`src/rtl/ptw_walk_arbiter.sv`:
```
// Arbitrates ITLB/DTLB miss walks onto the single page-table walker and steers responses back.
// Optional macro PTW_ARB_HYP_EN adds H-extension two-stage walk qualifiers (v, hlvx).
module ptw_walk_arbiter #(
    parameter int unsigned VLEN         = 64,
    parameter int unsigned STARVE_LIMIT = 4
) (
    input  logic            clk_i,
    input  logic            rst_ni,
    input  logic            flush_i,
    input  logic            itlb_req_i,
    input  logic [VLEN-1:0] itlb_vaddr_i,
    output logic            itlb_gnt_o,
    input  logic            dtlb_req_i,
    input  logic [VLEN-1:0] dtlb_vaddr_i,
    input  logic            dtlb_is_store_i,
    output logic            dtlb_gnt_o,
`ifdef PTW_ARB_HYP_EN
    input  logic            itlb_v_i,
    input  logic            dtlb_v_i,
    input  logic            dtlb_hlvx_i,
    output logic            ptw_v_o,
    output logic            ptw_hlvx_o,
`endif
    output logic            ptw_req_o,
    output logic [VLEN-1:0] ptw_vaddr_o,
    output logic            ptw_is_store_o,
    output logic            ptw_is_instr_o,
    input  logic            ptw_ready_i,
    input  logic            ptw_rsp_valid_i,
    input  logic            ptw_rsp_err_i,
    output logic            itlb_rsp_valid_o,
    output logic            dtlb_rsp_valid_o,
    output logic            rsp_err_o,
    output logic            busy_o
);

    typedef enum logic [1:0] {S_IDLE, S_ISSUE, S_WAIT, S_DRAIN} state_e;

    localparam logic [3:0] LIMIT = 4'(STARVE_LIMIT);

    state_e            state_q;
    logic [3:0]        starve_cnt_q, starve_cnt_d;
    logic [VLEN-1:0]   vaddr_q;
    logic              is_store_q;
    logic              is_instr_q;
    logic              itlb_rsp_q;
    logic              dtlb_rsp_q;
    logic              rsp_err_q;
    logic              arb_en;
    logic              itlb_win;
`ifdef PTW_ARB_HYP_EN
    logic              v_q;
    logic              hlvx_q;
`endif

    // DTLB is favoured; a waiting ITLB wins once it has lost STARVE_LIMIT times in a row.
    always_comb begin
        arb_en       = (state_q == S_IDLE) && !flush_i && (itlb_req_i || dtlb_req_i);
        itlb_win     = itlb_req_i && (!dtlb_req_i || (starve_cnt_q == LIMIT));
        itlb_gnt_o   = arb_en && itlb_win;
        dtlb_gnt_o   = arb_en && !itlb_win;
        starve_cnt_d = starve_cnt_q;
        if (arb_en) begin
            if (itlb_win || !itlb_req_i) begin
                starve_cnt_d = 4'd0;
            end else if (starve_cnt_q != LIMIT) begin
                starve_cnt_d = starve_cnt_q + 4'd1;
            end
        end
    end

    always_ff @(posedge clk_i or negedge rst_ni) begin
        if (!rst_ni) begin
            state_q      <= S_IDLE;
            starve_cnt_q <= 4'd0;
            vaddr_q      <= '0;
            is_store_q   <= 1'b0;
            is_instr_q   <= 1'b0;
            itlb_rsp_q   <= 1'b0;
            dtlb_rsp_q   <= 1'b0;
            rsp_err_q    <= 1'b0;
`ifdef PTW_ARB_HYP_EN
            v_q          <= 1'b0;
            hlvx_q       <= 1'b0;
`endif
        end else begin
            starve_cnt_q <= starve_cnt_d;
            itlb_rsp_q   <= 1'b0;
            dtlb_rsp_q   <= 1'b0;
            rsp_err_q    <= 1'b0;
            case (state_q)
                S_IDLE: begin
                    if (arb_en) begin
                        vaddr_q    <= itlb_win ? itlb_vaddr_i : dtlb_vaddr_i;
                        is_store_q <= !itlb_win && dtlb_is_store_i;
                        is_instr_q <= itlb_win;
`ifdef PTW_ARB_HYP_EN
                        v_q        <= itlb_win ? itlb_v_i : dtlb_v_i;
                        hlvx_q     <= !itlb_win && dtlb_hlvx_i;
`endif
                        state_q    <= S_ISSUE;
                    end
                end
                S_ISSUE: begin
                    // An accepted walk must still be drained even if flushed in the same cycle.
                    if (ptw_ready_i) begin
                        state_q <= flush_i ? S_DRAIN : S_WAIT;
                    end else if (flush_i) begin
                        state_q <= S_IDLE;
                    end
                end
                S_WAIT: begin
                    if (ptw_rsp_valid_i) begin
                        state_q <= S_IDLE;
                        if (!flush_i) begin
                            itlb_rsp_q <= is_instr_q;
                            dtlb_rsp_q <= !is_instr_q;
                            rsp_err_q  <= ptw_rsp_err_i;
                        end
                    end else if (flush_i) begin
                        state_q <= S_DRAIN;
                    end
                end
                S_DRAIN: begin
                    if (ptw_rsp_valid_i) begin
                        state_q <= S_IDLE;
                    end
                end
                default: state_q <= S_IDLE;
            endcase
        end
    end

    assign ptw_req_o        = (state_q == S_ISSUE);
    assign ptw_vaddr_o      = vaddr_q;
    assign ptw_is_store_o   = is_store_q;
    assign ptw_is_instr_o   = is_instr_q;
    assign itlb_rsp_valid_o = itlb_rsp_q;
    assign dtlb_rsp_valid_o = dtlb_rsp_q;
    assign rsp_err_o        = rsp_err_q;
    assign busy_o           = (state_q != S_IDLE);
`ifdef PTW_ARB_HYP_EN
    assign ptw_v_o          = v_q;
    assign ptw_hlvx_o       = hlvx_q;
`endif

endmodule

```
`config.mk`:
```
export PLATFORM = asap7
export DESIGN_NAME = ptw_walk_arbiter
export DESIGN_NICKNAME = d
export VERILOG_FILES = /design/src/rtl/ptw_walk_arbiter.sv
export SDC_FILE = /design/constraint.sdc
export NUM_CORES = 1
export LEC_CHECK = 0
export BUFFER_PORTS_ARGS = -buffer_cell BUFx2_ASAP7_75t_R
export CAP_MARGIN = 20
export CORE_ASPECT_RATIO = 0.7
export CORE_MARGIN = 0.75
export CORE_UTILIZATION = 25
export CORNER = BC
export CTS_CLUSTER_DIAMETER = 15
export DETAILED_ROUTE_END_ITERATION = 10
export GPL_TIMING_DRIVEN = 0
export SETUP_SLACK_MARGIN = 10.0
export SLEW_MARGIN = 20
export SYNTH_ARGS = -nofsm -noshare
export SYNTH_HDL_FRONTEND = slang
export SYNTH_SLANG_ARGS = --single-unit
```
`constraint.sdc`:
```
# times in ps, capacitances in fF
create_clock -name clk_i -period 580 [get_ports clk_i]
set_clock_uncertainty 20 [all_clocks]
set_input_delay 87 -clock clk_i [delete_from_list [all_inputs] [get_ports clk_i]]
set_output_delay 87 -clock clk_i [all_outputs]
set_load 3 [all_outputs]
```
# == After elaboration in Yosys (flattened, before gate mapping) ==
# Cells that the tools add are included.
# totals
register_bits,75
out_inout_bits,73
inputBits,137
elab_cells,58
# classes
reduce_logical,20
eq_ne,9
n_addsub,1
mux,20
# ops
op,n
$mux W64,1
$mux W2,6
$mux W1,10
$mux W4,2
$pmux W2 S4,1
$logic_and A1 B1 Y1,6
$logic_not A1 Y1,5
$add A4 B1 Y4 const B,1
$eq A2 B2 Y1 const B,2
$eq A4 B3 Y1 const B,1
$ne A2 B2 Y1 const B,2
$ne A4 B3 Y1 const B,1
$reduce_and A2 Y1,2
$reduce_and A4 Y1,1
$reduce_bool A2 Y1,2
$logic_or A1 B1 Y1,3
$ne A3 B2 Y1 const B,1
$ne A3 B3 Y1 const B,1
$eq A2 B1 Y1 const B,1
$logic_not A2 Y1,1

# == Depth between registers and ports, before layout ==
# Gate-level depths: netlist of the first run.
# depth
ltp_word,6
mapped_depth,7
mapped_depth_nobuf,4

# == Least setup slack after synthesis of the first run ==
# OpenSTA, ideal clock, no wires.
# synth_timing
path_kind,input port to output port
startpoint,input port dtlb_req_i
endpoint,output port itlb_gnt_o
path_buffers,1
slack_ps,314.8
stages,4
t_arrival_ps,158.2
cell_sequence,INVx1 -> AO31x2 -> AND3x2 -> BUFx2
# synth_between
elab_chain_cells,4
elab_cells_between_ends,6
# synth_rtl
item,line,text
from (decl),13,"input logic dtlb_req_i,"
$logic_not A1 Y1,59,itlb_win = itlb_req_i && (!dtlb_req_i || (starve_cnt_q == LIMIT));
$logic_or A1 B1 Y1,59,
$logic_and A1 B1 Y1,59,
$logic_and A1 B1 Y1 (*),60,itlb_gnt_o = arb_en && itlb_win;
to (decl),12,"output logic itlb_gnt_o,"
# Every way passes the cells marked *; elsewhere a longest branch is shown, timed or not.

# == Final worst setup path of the first run ==
# layout_timing
startpoint,register starve_cnt_q[2]
endpoint,output port itlb_gnt_o
# layout_between
elab_chain_cells,4
# layout_rtl
item,line,text
from (decl),42,"logic [3:0] starve_cnt_q, starve_cnt_d;"
from (signal assigned),87,starve_cnt_q <= starve_cnt_d;
$eq A4 B3 Y1,59,
$logic_or A1 B1 Y1,59,
$logic_and A1 B1 Y1,59,
$logic_and A1 B1 Y1,60,
# Every way passes these cells.

==> impl_metrics.json, run 1 <==
{
  "wl_per_cell_um": 2.12,
  "cts_hold_buf": 0,
  "synth_cell_type_count": 28,
  "insertion_delay_ps": 47,
  "synth.yosys.seq_area_share_pct": 56.3,
  "synth_common_cells": "79 x INVx1, 75 x DFFASRHQNx1, 64 x AO222x2",
  "critPathLaunchType": "register",
  "powerDensity_nw_per_um2": 13000,
  "core_area_um2": 197,
  "status": "complete, no violations",
  "placed_area_um2": 71.5,
  "synth_comb_area_leader": "compound AO/OA/AOI/OAI gates",
  "vias": 4299,
  "first_pass_iters": 3,
  "floorplan.initialDensity_pct": 25.6,
  "drv_slew": 0,
  "fp.dieArea_um2": 248,
  "die_w_um": 18.5,
  "setup_violations": 0,
  "grt_pass1_vias": 4114,
  "synth_flop_cell": "DFFASRHQNx1",
  "synth_area_um2": 50.5,
  "wl_m3_um": 566,
  "hold_path.class": "reg2reg",
  "timing.critical_path.arrival_ps": 222,
  "path_clk_slew_ps": 18,
  "gp_congestion": 0.548,
  "drive_gt1_share_pct": 56.1,
  "clock_sinks": 75,
  "cap_violations": 0,
  "dp_hpwl_mm": 1.09,
  "yosys.area_share.simple_pct": 4.13,
  "crit_fanout": 10,
  "p_leak_uw": 0.0326,
  "avgSynthCellArea_um2": 0.180,
  "area_growth_syn_to_layout_pct": 45.7,
  "relSlewSlack_pct": 69.3,
  "antenna_cells": 0,
  "drt-initial-drc-count": 92,
  "nNetsFinal": 713,
  "critPathRequiredTime_ps": 473,
  "n_fill_cell": 934,
  "ys_ff_latch": 75,
  "synth_top_area_share_pct": 56.3,
  "numPortBuffers": 209,
  "numCtsBuffers": 9,
  "final_area_um2": 73.6,
  "worst_pin_slew_ps": 98.3,
  "vdd_drop_max_mv": 3.01,
  "rsz0062_at_grt": "false",
  "grt_pass1_wl_mm": 2.09,
  "ctsResizeCount": 0,
  "hold_viol": 0,
  "tns_ps": 0,
  "yosys-top-cells-area": "DFFASRHQNx1 56%, AO222x2 22%, INVx1 6.8%",
  "yosys.area.top_type": "DFFASRHQNx1",
  "yosysWarningCount": 1,
  "drc": 0,
  "period_share_pct": 56.7,
  "via_per_inst": 6.46,
  "max_freq_ghz": 3.04,
  "hold_slack_ps": 25.1,
  "grt-ovfl-total": 0,
  "synthesis.instances": 280,
  "rows": 43,
  "cts_tree": "done",
  "yosysMostFrequentCell": "INVx1",
  "synth_xor_area_share_pct": 0.318,
  "ant_nets": 0,
  "wl_mm": 1.41,
  "grt_usage_pct": 6.79,
  "cts_root_buf": "BUFx4",
  "cts_setup_buffers": 0,
  "synthArstFlopShare_pct": 100,
  "path_class": "reg2out",
  "ios": 210,
  "fin_util_pct": 37.4,
  "cts_max_level": 3,
  "grt_max_degree": 76,
  "clk_path_buf_depth": 2,
  "synth-compound-area-share_pct": 26.0,
  "die_height_um": 13.4,
  "cp-end-kind": "output pin",
  "post_synth_fa_ha_maj_area_fraction_pct": 0,
  "m2_length_um": 584,
  "wl_m4_um": 170,
  "min_period_ps": 329
}
==> sequential cells by signal, summed over array words and instances (netlist names) <==
name              flops
ptw_is_instr_o        1
starve_cnt_q          4
ptw_is_store_o        1
dtlb_rsp_valid_o      1
state_q               2
ptw_vaddr_o          64
rsp_err_o             1
itlb_rsp_valid_o      1
==> stage by stage <==
| step | total power (µW) | worst slack (ps) | std cells |
|---|---|---|---|
| 4_1_cts | 961 | 250 | 663 |
| 5_1_grt | 990 | 244 | 665 |
| 2_1_floorplan | 682 | 315 | 354 |
| 3_5_place_dp | 838 | 268 | 649 |
| 6_report | 955 | 251 | 665 |
| 3_3_place_gp | 836 | 268 | 649 |
==> cells by family (layout without fill, tap and decap cells) <==
| family | after synthesis | count (layout) |
|---|---|---|
| buf+inv | 102 | 327 |
| compound gates | 80 | 80 |
| flops | 75 | 75 |
| simple gates | 21 | 21 |
| other cells | 1 | 75 |
| xor+xnor | 1 | 1 |
==> placed cells by master (no fill, tap or decap), types with 2 or more instances in the layout <==
| master | n |
|---|---|
| BUFx4f | 3 |
| AND3x2 | 2 |
| BUFx12f | 6 |
| DFFASRHQNx1 | 75 |
| INVx1 | 79 |
| OR3x1 | 2 |
| NOR2x1 | 4 |
| TIEHIx1 | 75 |
| INVx3 | 2 |
| AO21x1 | 8 |
| NAND2x2 | 2 |
| AO22x1 | 2 |
| AND2x2 | 5 |
| BUFx4 | 9 |
| INVx4 | 2 |
| BUFx2 | 219 |
| AO222x2 | 64 |
| BUFx16f | 2 |
| BUFx6f | 3 |
| AND4x1 | 2 |
==> where the power goes <==
group          leakage [µW]  switching, µW  total, µW  internal, µW
registers           0.00842           33.4        341           308
logic                0.0230            251        493           241
clock network       0.00114           68.3        121          52.5
total                0.0326            353        955           602
==> per-layer routing <==
metal | vias up | part of all wire (%) | GRT usage, %
M2 | 2264 | 42 | 16.5
M7 | - | 0 | 0
M4 | 116 | 12 | 3.23
M6 | 0 | 0 | 0
M3 | 369 | 40 | 11.2
M1 | 1550 | - | -
M5 | 0 | 6.1 | 2.86
==> critical path, stage by stage, from the launching register on <==
cell and delay, ps:
DFFASRHQNx1 57, INVx1 22, AO31x2 21, AND3x2 24
BUFx2 25, BUFx2 22
==> worst paths after layout <==
kind | cells past startpoint | to | startpoint | slack, ps
max | 5 | itlb_gnt_o | starve_cnt_q[2] | 251
min | 1 | dtlb_rsp_valid_o | ptw_is_instr_o | 25
max reg2reg | 6 | ptw_vaddr_o[6] | starve_cnt_q[2] | 358
min reg2reg | 1 | dtlb_rsp_valid_o | ptw_is_instr_o | 25
max in group asynchronous | 3 | ptw_vaddr_o[24] | rst_ni | 430
min in group asynchronous | 1 | ptw_vaddr_o[55] | rst_ni | 27
==> cell type report <==
type,instances,area [µm²],share of cell area [%]
Buffer,23,3.18,4.32
Clock buffer,10,1.15,1.57
Clock inverter,4,0.321,0.436
Inverter,79,3.46,4.70
Multi-Input combinational cell,102,15.4,20.9
Sequential cell,75,28.4,38.6
Tap cell,86,2.51,3.41
Tie cell,75,3.28,4.46
Timing Repair Buffer,211,15.9,21.6
No activity file was read; power rests on OpenSTA's default activity.
==> inputs of run 2 (changes only) <==
- clock period: 580 -> 300 ps (I/O delays scaled with it)
==> run 2 against run 1 <==
- die area unchanged
- combinational power increased by 140%
- first-iteration DRC count increased by 7.6%
- power increased by 120%
- cell area increased by 14%
- wire length increased by 8.0%
- clock power increased by 94%
- largest cell class is now buffers
- largest power group unchanged
==> impl_metrics.json, run 2 (same netlist as run 1, synthesis figures left out) <==
{
  "insertion_delay_ps": 47,
  "critPathRequiredTime_ps": 235,
  "rows": 43,
  "ios": 210,
  "mostFrequentLayoutCells": "358 x BUFx2, 79 x INVx1, 75 x DFFASRHQNx1, 75 x TIEHIx1, 64 x AO222x2",
  "crit_fanout": 10,
  "drive_gt1_share_pct": 64.8,
  "grt_pass1_wl_mm": 2.30,
  "cap_violations": 0,
  "cts_max_level": 3,
  "tns_ps": 0,
  "n_fill_cell": 972,
  "path_clk_slew_ps": 18,
  "combPwrFrac_pct": 56.9,
  "die_w_um": 18.5,
  "first_pass_iters": 4,
  "area_growth_syn_to_layout_pct": 66.5,
  "dp_hpwl_mm": 1.09,
  "drt-initial-drc-count": 99,
  "status": "complete, no violations",
  "powerDensity_nw_per_um2": 24600,
  "die_height_um": 13.4,
  "grt_usage_pct": 7.31,
  "drc": 0,
  "vias": 4968,
  "reg2reg_from": "starve_cnt_q[0]",
  "cts_tree": "done",
  "wl_per_cell_um": 1.88,
  "final_common_cell": "BUFx2",
  "setup_violations": 0,
  "numCtsBuffers": 9,
  "path_class": "reg2out",
  "grt_pass1_vias": 4821,
  "wl_m3_um": 660,
  "core_area_um2": 197,
  "pwr-share-clk_pct": 11.3,
  "numPortBuffers": 209,
  "via_per_inst": 6.15,
  "cts_root_buf": "BUFx4",
  "final_area_um2": 84.1,
  "min_period_ps": 282,
  "hold_start": "itlb_vaddr_i[21]",
  "m2_length_um": 588,
  "multi_input_area_um2": 15.4,
  "largest_reg_flops": 64,
  "wl_m4_um": 180,
  "grt-ovfl-total": 0,
  "power.share.sequential_pct": 31.8,
  "holdPathEnd": "ptw_vaddr_o[21]",
  "highest-signal-layer": "M5",
  "clock_sinks": 75,
  "grt_max_degree": 76,
  "nNetsFinal": 856,
  "power.internal_uw": 1330,
  "drv_slew": 0,
  "hold_path.class": "in2reg",
  "wl_mm": 1.52,
  "hold_viol": 0,
  "period_share_pct": 94.1,
  "min_path_cells": 3,
  "clk_path_buf_depth": 2,
  "swShare_pct": 35.6,
  "gp_congestion": 0.548,
  "cp-end-kind": "output pin",
  "reg2regPathDepth": 8,
  "rsz0062_at_grt": "false",
  "vdd_drop_max_mv": 6.38,
  "fp.dieArea_um2": 248,
  "floorplan.initialDensity_pct": 25.6,
  "relSlewSlack_pct": 72.4,
  "timing.critical_path.arrival_ps": 217,
  "seq_area_um2": 28.4,
  "r2r_setup_slack_ps": 69,
  "r2r_end": "ptw_vaddr_o[55]",
  "ant_nets": 0,
  "antenna_cells": 0,
  "p_leak_uw": 0.0391,
  "max_freq_ghz": 3.54,
  "worst_pin_slew_ps": 88.3,
  "critPathLaunchType": "register",
  "placed_area_um2": 71.5,
  "switchingPower_uw": 737
}
## run 2: how the worst max path moves through the flow
stage	startpoint	end	slack, ps
floorplan	state_q[0]	itlb_gnt_o	98
global placement	starve_cnt_q[2]	itlb_gnt_o	67
detailed placement	starve_cnt_q[2]	itlb_gnt_o	66
CTS	starve_cnt_q[2]	itlb_gnt_o	12
global route	starve_cnt_q[0]	itlb_gnt_o	10
finish	starve_cnt_q[0]	itlb_gnt_o	18
## run 2: cell type report
type                    instances  share of cell area (%)
plain buffers                  23                    3.78
clock buffers                  10                    1.37
clock inverters                 4                   0.382
inverters                      79                    4.11
multi-input cells             102                    18.3
flip-flops and latches         75                    33.8
well taps                      86                    2.98
tie cells                      75                    3.90
repair buffers                354                    31.4
## run 2: critical path, cell delays in order, from the launching register on
cell	delay (ps)
DFFASRHQNx1	44
BUFx6f	17
AND2x2	16
AO31x2	18
AND3x2	25
BUFx2	25
BUFx2	22
## run 2: repair_timing
action	CTS	global route
resized for setup	0	0
setup endpoints to repair	0	1
hold endpoints to repair	68	25
setup buffers	0	4
hold buffers	134	5
## run 2: metal layers
layer	vias to the layer above	GRT usage [%]
M1	1836	-
M2	2595	17.1
M3	419	13.1
M4	118	2.99
M5	0	2.89
M6	0	0
M7	-	0
## run 2: power groups by stage
stage	Combinational (µW)	Sequential [µW]	Clock (µW)
finish	1180	658	235
global route	1230	665	253
CTS	1160	661	242
detailed placement	950	671	0
global placement	946	670	0
floorplan	656	662	0
## run 2: per-stage QoR
stage | std cells | power (µW) | hold WS [ps] | setup slack [ps] | utilization (%)
6_report | 808 | 2070 | 5.79 | 17.8 | 42.7
3_5_place_dp | 649 | 1620 | 25.1 | 66.3 | 36.3
2_1_floorplan | 354 | 1320 | 8.10 | 98.4 | -
4_1_cts | 797 | 2060 | -3.86 | 12.3 | 42.0
5_1_grt | 808 | 2150 | 2.70 | 10.2 | 42.7
3_3_place_gp | 649 | 1620 | 24.4 | 66.6 | 36.3
